===== src/rtl/mux4_rr_arbiter_pkg.sv =====
// Shared definitions for the four-way round-robin arbiter: state encoding,
// requester count and the grant encode / round-robin search helpers.
package mux4_rr_arbiter_pkg;

  localparam int N_REQ = 4;

  typedef enum logic {
    IDLE  = 1'b0,
    OWNED = 1'b1
  } state_t;

  function automatic logic [1:0] onehot_to_idx(input logic [N_REQ-1:0] onehot);
    logic [1:0] idx;
    idx = '0;
    for (int i = 0; i < N_REQ; i++) begin
      if (onehot[i]) idx = 2'(i);
    end
    return idx;
  endfunction

  // First requester at or after ptr (mod 4), as a one-hot; zero when none.
  // Scanning from the far end lets the closest hit overwrite the others.
  function automatic logic [N_REQ-1:0] rr_pick(input logic [N_REQ-1:0] req,
                                               input logic [1:0]       ptr);
    logic [N_REQ-1:0] pick;
    logic [1:0]       idx;
    pick = '0;
    for (int k = N_REQ - 1; k >= 0; k--) begin
      idx = ptr + 2'(k);
      if (req[idx]) begin
        pick      = '0;
        pick[idx] = 1'b1;
      end
    end
    return pick;
  endfunction

endpackage


===== src/rtl/mux4_rr_arbiter_mux.sv =====
// WIDTH-bit 4:1 data multiplexer; {s1,s0} selects d0..d3.
module mux4to1_32bit #(
  parameter int WIDTH = 32
) (
  input  logic             s1,
  input  logic             s0,
  input  logic [WIDTH-1:0] d0,
  input  logic [WIDTH-1:0] d1,
  input  logic [WIDTH-1:0] d2,
  input  logic [WIDTH-1:0] d3,
  output logic [WIDTH-1:0] y
);

  // NOTE: a full case with a default keeps this purely combinational (no latch).
  always_comb begin
    unique case ({s1, s0})
      2'b00:   y = d0;
      2'b01:   y = d1;
      2'b10:   y = d2;
      default: y = d3;
    endcase
  end

endmodule


===== src/rtl/mux4_rr_arbiter.sv =====
// Round-robin arbiter sharing one 4:1 mux path between four valid/ready
// requesters; registered one-hot grant, combinational ack on handshake.
module mux4_rr_arbiter
  import mux4_rr_arbiter_pkg::*;
#(
  parameter int WIDTH = 32
) (
  input  logic             clk,
  input  logic             reset,
  input  logic [3:0]       req,
  input  logic [3:0]       lock,
  input  logic [WIDTH-1:0] data0,
  input  logic [WIDTH-1:0] data1,
  input  logic [WIDTH-1:0] data2,
  input  logic [WIDTH-1:0] data3,
  input  logic             out_ready,
  output logic             out_valid,
  output logic [WIDTH-1:0] out_data,
  output logic [3:0]       ack,
  output logic [3:0]       grant,
  output logic [1:0]       sel,
  output logic             busy
);

  state_t     state;
  logic [1:0] ptr;
  logic       handshake;
  logic [3:0] next_after;
  logic [3:0] repick;

  assign sel       = (state == OWNED) ? onehot_to_idx(grant) : 2'd0;
  assign out_valid = (state == OWNED) && req[sel];
  assign handshake = out_valid && out_ready;
  assign busy      = |grant;

  // Owner searched last after its own beat, so a lone requester is re-granted.
  assign next_after = rr_pick(req, sel + 2'd1);
  assign repick     = rr_pick(req, ptr);

  always_comb begin
    ack = '0;
    if (handshake) ack[sel] = 1'b1;
  end

  mux4to1_32bit #(.WIDTH(WIDTH)) u_mux (
    .s1 (sel[1]),
    .s0 (sel[0]),
    .d0 (data0),
    .d1 (data1),
    .d2 (data2),
    .d3 (data3),
    .y  (out_data)
  );

  // NOTE: state registers use non-blocking assignments so every update in this
  // block sees the values from before the edge.
  always_ff @(posedge clk or posedge reset) begin
    if (reset) begin
      state <= IDLE;
      grant <= '0;
      ptr   <= '0;
    end else begin
      unique case (state)
        IDLE: begin
          if (|req) begin
            grant <= repick;
            state <= OWNED;
          end
        end
        OWNED: begin
          if (handshake) begin
            if (!(lock[sel] && req[sel])) begin
              ptr   <= sel + 2'd1;
              grant <= next_after;
              state <= (|next_after) ? OWNED : IDLE;
            end
          end else if (!req[sel]) begin
            // Owner abandoned its request: re-arbitrate without moving ptr.
            grant <= repick;
            state <= (|repick) ? OWNED : IDLE;
          end
        end
        default: begin
          state <= IDLE;
          grant <= '0;
        end
      endcase
    end
  end

endmodule


===== config.mk =====
export PLATFORM = ihp-sg13g2
export DESIGN_NAME = mux4_rr_arbiter
export DESIGN_NICKNAME = d
export VERILOG_FILES = /design/src/rtl/mux4_rr_arbiter_pkg.sv /design/src/rtl/mux4_rr_arbiter_mux.sv /design/src/rtl/mux4_rr_arbiter.sv
export SDC_FILE = /design/constraint.sdc
export NUM_CORES = 1
export LEC_CHECK = 0
export ABC_AREA = 1
export BUFFER_PORTS_ARGS = -buffer_cell sg13g2_buf_2
export CAP_MARGIN = 10
export CORE_MARGIN = 25
export CORE_UTILIZATION = 30
export DETAILED_ROUTE_END_ITERATION = 10
export GPL_TIMING_DRIVEN = 0
export PLACE_DENSITY_LB_ADDON = 0.05
export SYNTH_ARGS = -nofsm -noshare
export SYNTH_HDL_FRONTEND = slang
export SYNTH_HIERARCHICAL = 1
export SYNTH_SLANG_ARGS = --single-unit

===== constraint.sdc =====
create_clock -name clk -period 2.69 [get_ports clk]
set_clock_uncertainty 0.05 [all_clocks]
set_input_delay 0.269 -clock clk [delete_from_list [all_inputs] [get_ports clk]]
set_output_delay 0.269 -clock clk [all_outputs]
set_load 0.02 [all_outputs]

==> results of run 1 <==
[worst min-delay path: stages, from the launching register on]
cell	delay, ns
dfrbpq_1	0.19
nand2_1	0.04
nand2_1	0.05
[flip-flops by register name, indices dropped and copies added (netlist names)]
register,count
state,1
grant,4
ptr,2
[Yosys cell counts, types with 3 or more instances]
library cell | instances | area [sq um]
nor2b_1 | 7 | 63.50
nand3_1 | 18 | 163.3
o21ai_1 | 13 | 117.9
nor2_2 | 6 | 65.32
buf_2 | 6 | 54.43
nand2_2 | 13 | 141.5
nor2b_2 | 91 | 1156
nand2_1 | 92 | 667.7
inv_4 | 5 | 54.43
a21oi_1 | 17 | 154.2
nor2_1 | 82 | 595.1
inv_1 | 51 | 277.6
buf_8 | 10 | 235.9
nand2b_1 | 3 | 27.22
dfrbpq_1 | 7 | 342.9
nor3_1 | 32 | 290.3
[where the power goes]
part           internal, mW  switching (mW)
Clock                0.0418          0.0240
Combinational          1.07            1.58
Sequential            0.205          0.0348
[through the flow]
| stage | instances | worst slack [ns] | power [mW] |
|---|---|---|---|
| finish | 668 | 0.4042 | 2.950 |
| global route | 668 | 0.2428 | 3.239 |
| CTS | 668 | 0.3817 | 2.981 |
| detailed placement | 664 | 0.5622 | 2.907 |
| global placement | 646 | 0.9998 | 2.818 |
| floorplan | 464 | 1.102 | 2.050 |
[layout by cell type (no fill, tap or decap), types with 7 or more instances in the layout]
cell,instances
nor2b_2,91
inv_1,52
nor2b_1,7
nor3_1,32
buf_8,10
nand3_1,18
nand2_1,92
nor2_1,82
a21oi_1,17
o21ai_1,13
buf_2,188
nand2_2,13
dfrbpq_1,7
buf_1,18
[layer usage]
metal	vias to the layer above	track usage	share of wire	routed length, um
Metal5	-	0	0	0
Metal2	1345	0.1779	0.56	9132
Metal3	20	0.1088	0.43	7003
Metal4	0	0	0.0097	158
Metal1	1818	-	-	-
[worst max-delay path by stage]
| stage | from | to |
|---|---|---|
| 6_report | state | out_data[27] |
| 5_1_grt | state | out_data[10] |
| 4_1_cts | state | out_data[27] |
| 3_5_place_dp | state | out_data[27] |
| 3_3_place_gp | grant[3] | out_data[24] |
| 2_1_floorplan | grant[1] | out_data[10] |
[final cells by class]
cell class | count | area (sq um)
clock inverter | 1 | 5.443
fill | 1028 | 8479
multi-input combinational | 378 | 3491
inverter | 60 | 382.8
buffer | 19 | 395.5
clock buffer | 3 | 43.55
sequential | 7 | 342.9
timing repair buffer | 200 | 1782
[cells by family after synthesis]
logic type / count (synthesis) / synth area share
AO/OA/AOI/OAI: 31 / 0.06176
buffers and inverters: 79 / 0.1688
flip-flops: 7 / 0.07435
AND/OR/NAND/NOR: 347 / 0.6951
==> results.yml, run 1 <==
cts:
  htree_levels: 1
  cts.sinks: 7
  clk_pin_slew_ns: 0.03
  tritoncts: "built"
  postCtsSetupBuffers: 0
  cts_root_buf: "buf_4"
  cts_resized: 0
  clk_latency_ns: 0.16
  cts_buffer_depth: 2
  cts_buffers: 3
  cts.hold.buffers_added: 0
timing:
  setup_viol: 0
  hold_viol_final: 0
  finalSetupTns_ns: 0
  slew_headroom: 0.8361
  drv_fanout: 0
  tightest_slew_ns: 0.4109
  fin_crit_sh: 0.8498
  max_clock_freq_ghz: 0.4375
  slew_violations: 0
  rsz0062_at_grt: "false"
  hold_ws_ns: 0.2623
  fin_crit_ns: 2.286
setup_path:
  r2r_slack_ns: 0.91
  r2r-end: "grant[2]"
  crit_buf_inv: 8
  cp-end-kind: "output port"
  cp_slowest_stage_delay_ns: 0.33
  slowest_stage: "nor2_1"
  crit_required_ns: 2.37
  path_delay_family: "buffers and inverters"
  path_cells: "buf_8 -> buf_1 -> inv_4 -> nor2_1 -> buf_16 -> inv_8 -> nand2_2 -> buf_8 -> buf_1 -> nor2b_2 -> nor2_1 -> nand2_1 -> buf_2"
  cp-start-kind: "register"
  r2r_start: "state"
  critical_path_cell_count: 13
  cp.arrival_ns: 1.97
  crit_type: "register to output port"
  cp_max_fo: 8
  ff2ff_path_depth: 15
detailed_routing:
  drt-total-wl_um: 16290
  vias_per_cell: 4.765
  first_iter_violations: 178
  post_drt_wl_per_cell_um: 24.39
  vias: 3183
  drc: 0
  postRouteAntennaNets: 0
  drt_pass1_iterations: 4
layout:
  syn2layout_area_growth_pct: 39.69
  finalCoreUtilization: 0.4318
  drive_gt1_frac: 0.4850
  num_antenna_cells: 0
  finalInstanceArea_sq_mm: 0.006443
  fin_nets: 808
die:
  start_util: 0.3091
  die-area_sq_mm: 0.03027
  coreArea_sq_mm: 0.01492
  fp.dieH_um: 174.0
  tap_cells: 0
  die_w_um: 174.0
  io_pins: 183
  rows: 32
worst_hold_path:
  hold_end: "grant[0]"
  worstHoldStart: "grant[0]"
  hold_class: "register to register"
  hold_path_depth: 2
flow_run:
  cap_violations: 0
global_route:
  grt_antenna_before_repair: 0
  grt.total_usage: 0.06979
  grt_overflow: 0
  grt_pass1_vias: 3330
  grt_max_degree: 9
  grt_pass1_wl_um: 24220
status:
  status: "complete, no violations"
pwr:
  p_per_area_mw_per_mm2: 457.8
  p_leak_nw: 561.4
  max-vdd-ir-drop_mv: 8.391
placed_design:
  gp_congestion: 0.5681
  hpwl_um: 14560
  io_buffer_count: 182
  placed_area_sq_mm: 0.006394
logic_synthesis:
  synth_warnings: 4
  syn_area_sq_mm: 0.004612
  syn_inst: 464
  ys_seq_area_frac: 0.07435
  synthFlopType: "dfrbpq_1"
  synth_cell_types: 23
  syn_nets: 603
  synth.avg_cell_area_sq_um: 9.940
  ys_ff_latch: 7
Power figures use the tool's default switching activity.
==> run 2, diff against run 1 <==
- clock period: 2.69 -> 2.2 ns (I/O delays scaled with it)
==> run 2 against run 1 <==
  * Flip-flop and latch count unchanged
  * Via count unchanged
  * Sequential share of layout area about the same
  * Design area about the same
  * Setup slack got worse by 0.26 ns
  * Count of clock-buffer cells in the layout unchanged
  * Sequential power increased by 22%
  * Wire length about the same
  * Clock power increased by 23%
  * Worst hold slack improved by 0.0033 ns
  * Die area unchanged
  * First-iteration DRC count decreased by 3.9%
  * Critical path type unchanged
  * Highest routed layer unchanged
==> results.yml, run 2 (synthesized netlist as in run 1, its figures left out) <==
layout:
  final_cell_mix: "buf_2 (189), nand2_1 (92), nor2b_2 (91)"
  syn2layout_area_growth_pct: 39.81
  final_common_cell: "buf_2"
  finalCoreUtilization: 0.4322
  fin_nets: 808
  largest_reg_flops: 4
  drive_gt1_frac: 0.4880
  reg_top3: "grant (4), ptr (2), state (1)"
  num_antenna_cells: 0
  largest-register: "grant"
global_route:
  grt_pass1_wl_um: 24220
  grt_max_degree: 9
  grt_pass1_vias: 3334
  grt_antenna_before_repair: 0
  grt_overflow: 0
  grt.total_usage: 0.06979
die:
  tap_cells: 0
  rows: 32
  io_pins: 183
  coreArea_sq_mm: 0.01492
  die_w_um: 174.0
  fp.dieH_um: 174.0
  die-area_sq_mm: 0.03027
  start_util: 0.3091
timing:
  hold_viol_final: 0
  fin_crit_ns: 2.057
  setup_viol: 0
  fin_crit_sh: 0.9348
  slew_headroom: 0.8732
  drv_fanout: 0
  finalSetupTns_ns: 0
  rsz0062_at_grt: "false"
  max_clock_freq_ghz: 0.4863
  slew_violations: 0
  tightest_slew_ns: 0.3179
detailed_routing:
  drt_pass1_iterations: 4
  dr_wl_metal4_um: 180
  first_iter_violations: 171
  drt-total-wl_um: 16290
  post_drt_wl_per_cell_um: 24.39
  routedLengthmetal2_um: 9106
  wl_metal3_um: 7006
  postRouteAntennaNets: 0
  vias: 3183
  drc: 0
  vias_per_cell: 4.765
setup_path:
  cp-start-kind: "register"
  cp_max_fo: 8
  crit_buf_inv: 8
  cp.arrival_ns: 1.79
  path_delay_family: "buffers and inverters"
  cp_slowest_stage_delay_ns: 0.24
  path_cells: "buf_8 -> buf_1 -> inv_4 -> nor2_2 -> buf_16 -> inv_8 -> nand2_2 -> buf_8 -> buf_1 -> nor2b_2 -> nor2_1 -> nand2_1 -> buf_2"
  crit_type: "register to output port"
  slowest_stage: "buf_1"
  crit_required_ns: 1.93
  cp-end-kind: "output port"
cts:
  cts.sinks: 7
  tritoncts: "built"
  clk_latency_ns: 0.16
  cts_root_buf: "buf_4"
  cts.hold.buffers_added: 0
  htree_levels: 1
  postCtsSetupBuffers: 0
  cts_buffer_depth: 2
  clk_pin_slew_ns: 0.04
  cts_buffers: 3
worst_hold_path:
  hold_class: "register to register"
placed_design:
  gp_congestion: 0.5681
  hpwl_um: 14560
  io_buffer_count: 182
flow_run:
  cap_violations: 0
status:
  status: "complete, no violations"
pwr:
  max-vdd-ir-drop_mv: 10.23
  p_per_area_mw_per_mm2: 559.6
  p_leak_nw: 561.6
run 2: cell types whose count changed in the layout (fill, tap and decap cells not counted):
cell and change:
nor2_1 -1, nor2_2 +1, buf_1 -1, buf_2 +1
run 2: metrics by stage:
stage,total power [mW],area (sq um),hold WS [ns],setup WS [ns],std cells
after floorplan,2.506,4612,0.2613,0.6611,464
after global placement,3.446,6263,0.2610,0.5588,646
after detailed placement,3.555,6394,0.2607,0.1212,664
after CTS,3.645,6447,0.2704,0.1134,668
after global routing,3.962,6448,0.2909,0.003616,668
final,3.609,6448,0.2656,0.1434,668
run 2: cell type report:
class                      instances  area [sq um]
sequential                         7         342.9
timing repair buffer             200          1784
fill                            1026          8473
multi-input combinational        378          3495
clock inverter                     1         5.443
inverter                          60         382.8
clock buffer                       3         43.55
buffer                            19         395.5
run 2: timing repair:
action	4_1_cts	5_1_grt
hold endpoints to repair	0	0
gates resized for setup	1	1
endpoints found under the setup margin	27	1
cloned	0	0
run 2: worst min-delay path: cells and delay by family (launching register included):
kind | cells | cell delay, ns
flops | 1 | 0.19
simple gates | 2 | 0.09
run 2: power by group:
group	switching [mW]	total, mW	internal, mW
Combinational	1.93	3.23	1.31
Clock	0.0298	0.0813	0.0511
Sequential	0.0431	0.294	0.251
run 2: path summary, 6_finish.rpt:
kind / cells past startpoint / slack [ns] / from / to
worst max-delay path: 13 / 0.14 / state / out_data[27]
worst min-delay path: 2 / 0.27 / grant[0] / grant[0]
worst max register to register: 15 / 0.42 / state / grant[2]
worst min register to register: 2 / 0.27 / grant[0] / grant[0]
max in group asynchronous: 2 / 1.71 / reset / ptr[1]
min in group asynchronous: 2 / 0.36 / reset / grant[0]
run 2: routing by layer:
metal,share of wire,global-route usage
Metal2,0.56,0.1778
Metal3,0.43,0.1089
Metal4,0.011,0
Metal5,0,0
==> run 3, diff against run 2 <==
- ABC_AREA: 1 -> unset
==> run 3 against run 2 <==
  * Sequential share of layout area grew 1.4 points
  * First-iteration DRC count is 23% lower
  * Core utilization grew 5.1 points
  * Power decreased by 18%
  * Clock power fell by 2%
  * Register-to-register slack improved by 0.06 ns
  * Via count fell by 25%
  * Critical endpoint is now out_data[4]
  * Largest power group unchanged
==> results.yml, run 3 <==
status:
  status: "complete, no violations"
placed_design:
  hpwl_um: 12850
  io_buffer_count: 181
  gp_congestion: 0.6384
detailed_routing:
  dr_wl_metal4_um: 257
  postRouteAntennaNets: 0
  drc: 0
  wl_metal3_um: 7256
  post_drt_wl_per_cell_um: 35.80
  vias: 2397
  drt-total-wl_um: 14390
  drt_pass1_iterations: 4
  vias_per_cell: 5.963
  first_iter_violations: 132
  routedLengthmetal2_um: 6877
die:
  fp.dieH_um: 154.8
  tap_cells: 0
  coreArea_sq_mm: 0.01063
  rows: 27
  die_w_um: 154.8
  die-area_sq_mm: 0.02397
  io_pins: 183
  start_util: 0.3101
layout:
  fin_nets: 542
  reg_top3: "grant (4), ptr (2), state (1)"
  syn2layout_area_growth_pct: 55.75
  largest_reg_flops: 4
  num_antenna_cells: 0
  final_common_cell: "buf_2"
  drive_gt1_frac: 0.5348
  multi_input_area_sq_mm: 0.002504
  fillers: 662
  regArea_sq_um: 342.9
  largest-register: "grant"
  final_cell_mix: "buf_2 (191), mux4_1 (32), nor2_1 (19)"
  finalCoreUtilization: 0.4830
timing:
  setup_viol: 0
  finalSetupTns_ns: 0
  fin_crit_ns: 2.038
  slew_headroom: 0.8926
  max_clock_freq_ghz: 0.4907
  hold_viol_final: 0
  fin_crit_sh: 0.9263
  drv_fanout: 0
  rsz0062_at_grt: "false"
  slew_violations: 0
  tightest_slew_ns: 0.2693
logic_synthesis:
  synth_xor_area_frac: 0
  yosysTopAreaCell: "mux4_1"
  synth.avg_cell_area_sq_um: 16.40
  yosysTopAreaCellShare: 0.3698
  synth_area_leaders: "mux4_1 (37%), dfrbpq_1 (10%), buf_16 (5.5%)"
  ys_seq_area_frac: 0.1040
  ys_ff_latch: 7
  syn_nets: 340
  yosysMostFrequentCell: "mux4_1"
  synth_warnings: 4
  synthFlopType: "dfrbpq_1"
  synth_compound_area_frac: 0.1866
  syn_inst: 201
  synthTopCellsByCount: "mux4_1 (32), nor2_1 (19), o21ai_1 (18), a21oi_1 (17)"
  syn_area_sq_mm: 0.003297
  synth_cell_types: 32
  synth_comb_area_leader: "multiplexers"
  synthSimpleGateAreaFrac: 0.1976
  muxShareOfSynthArea: 0.3754
setup_path:
  ff2ff_path_depth: 8
  cp-end-kind: "output port"
  r2r_start: "grant[2]"
  crit_type: "register to output port"
  crit_required_ns: 1.93
  r2r-end: "grant[3]"
  cp.arrival_ns: 1.77
  cp-start-kind: "register"
  cp_max_fo: 8
  r2r_slack_ns: 0.48
global_route:
  grt_antenna_before_repair: 0
  grt_pass1_wl_um: 20440
  grt_max_degree: 9
  grt_overflow: 0
  grt.total_usage: 0.07761
  grt_pass1_vias: 2647
cts:
  cts_root_buf: "buf_4"
  cts.hold.buffers_added: 0
  cts_buffer_depth: 2
  htree_levels: 1
  tritoncts: "built"
  clk_pin_slew_ns: 0.03
  clk_latency_ns: 0.16
  cts_buffers: 3
  cts.sinks: 7
pwr:
  max-vdd-ir-drop_mv: 3.721
  p_leak_nw: 381.2
  p_per_area_mw_per_mm2: 575.0
flow_run:
  cap_violations: 0
worst_hold_path:
  hold_class: "register to register"
  hold_path_depth: 2
  hold_end: "grant[0]"
  worstHoldStart: "grant[0]"
run 3: cell count changes after synthesis, sizes merged, moves of 30 or more:
cell   delta
nor3     -30
nor2b    -92
mux4     +32
nand2    -96
inv      -48
nor2     -69
run 3: routing by layer:
layer / part of all wire / GRT usage / vias up
Metal4: 0.018 / 0 / 0
Metal1: - / - / 1221
Metal2: 0.48 / 0.1764 / 1132
Metal3: 0.50 / 0.1378 / 44
Metal5: 0 / 0 / -
run 3: repair_timing:
| item | 4_1_cts | 5_1_grt |
|---|---|---|
| gates resized for setup | 5 | 6 |
| pin swaps | 0 | 0 |
| endpoints found under the setup margin | 24 | 24 |
| setup buffers | 0 | 0 |
run 3: through the flow:
stage / instances / area (sq um) / setup WS (ns) / power [mW] / hold WS (ns)
detailed placement: 398 / 5055 / -0.03458 / 2.867 / 0.2737
global route: 402 / 5135 / 0.02542 / 3.123 / 0.3003
CTS: 402 / 5117 / 0.02253 / 2.958 / 0.2838
global placement: 382 / 4939 / 0.5834 / 2.807 / 0.2747
floorplan: 201 / 3297 / 0.7170 / 2.098 / 0.2718
finish: 402 / 5135 / 0.1622 / 2.953 / 0.2834
run 3: kinds of logic (layout without fill, tap and decap cells):
group           Yosys count  in the layout
simple gates             72             72
flops                     7              7
compound gates           57             57
mux                      33             33
buf+inv                  32            233
run 3: where the power goes:
group          switching, mW  internal [mW]  total (mW)
combinational           1.17           1.41        2.58
sequential            0.0440          0.249       0.293
clock                 0.0286         0.0511      0.0799
total                   1.24           1.71        2.95
run 3: worst max-delay path: stages, from the launching register on:
cell and delay [ns]:
dfrbpq_1 0.20, buf_2 0.10, buf_2 0.12, buf_1 0.12
buf_2 0.14, nand2_1 0.10, inv_1 0.11, buf_16 0.11
buf_16 0.07, buf_4 0.15, mux4_1 0.26, buf_2 0.11
run 3: worst max-delay path by stage:
stage	from	slack, ns	cells past startpoint	end
global route	state	0.03	11	out_data[4]
detailed placement	state	-0.03	11	out_data[4]
floorplan	grant[3]	0.72	7	out_data[10]
global placement	state	0.58	8	out_data[11]
CTS	state	0.02	11	out_data[16]
finish	state	0.16	11	out_data[4]
run 3: area by class of cell:
class	instances	area share
Inverter	12	0.01307
Multi-Input combinational cell	162	0.4876
Clock buffer	3	0.008481
Sequential cell	7	0.06678
Timing Repair Buffer	197	0.3484
Clock inverter	1	0.001060
Buffer	20	0.07456
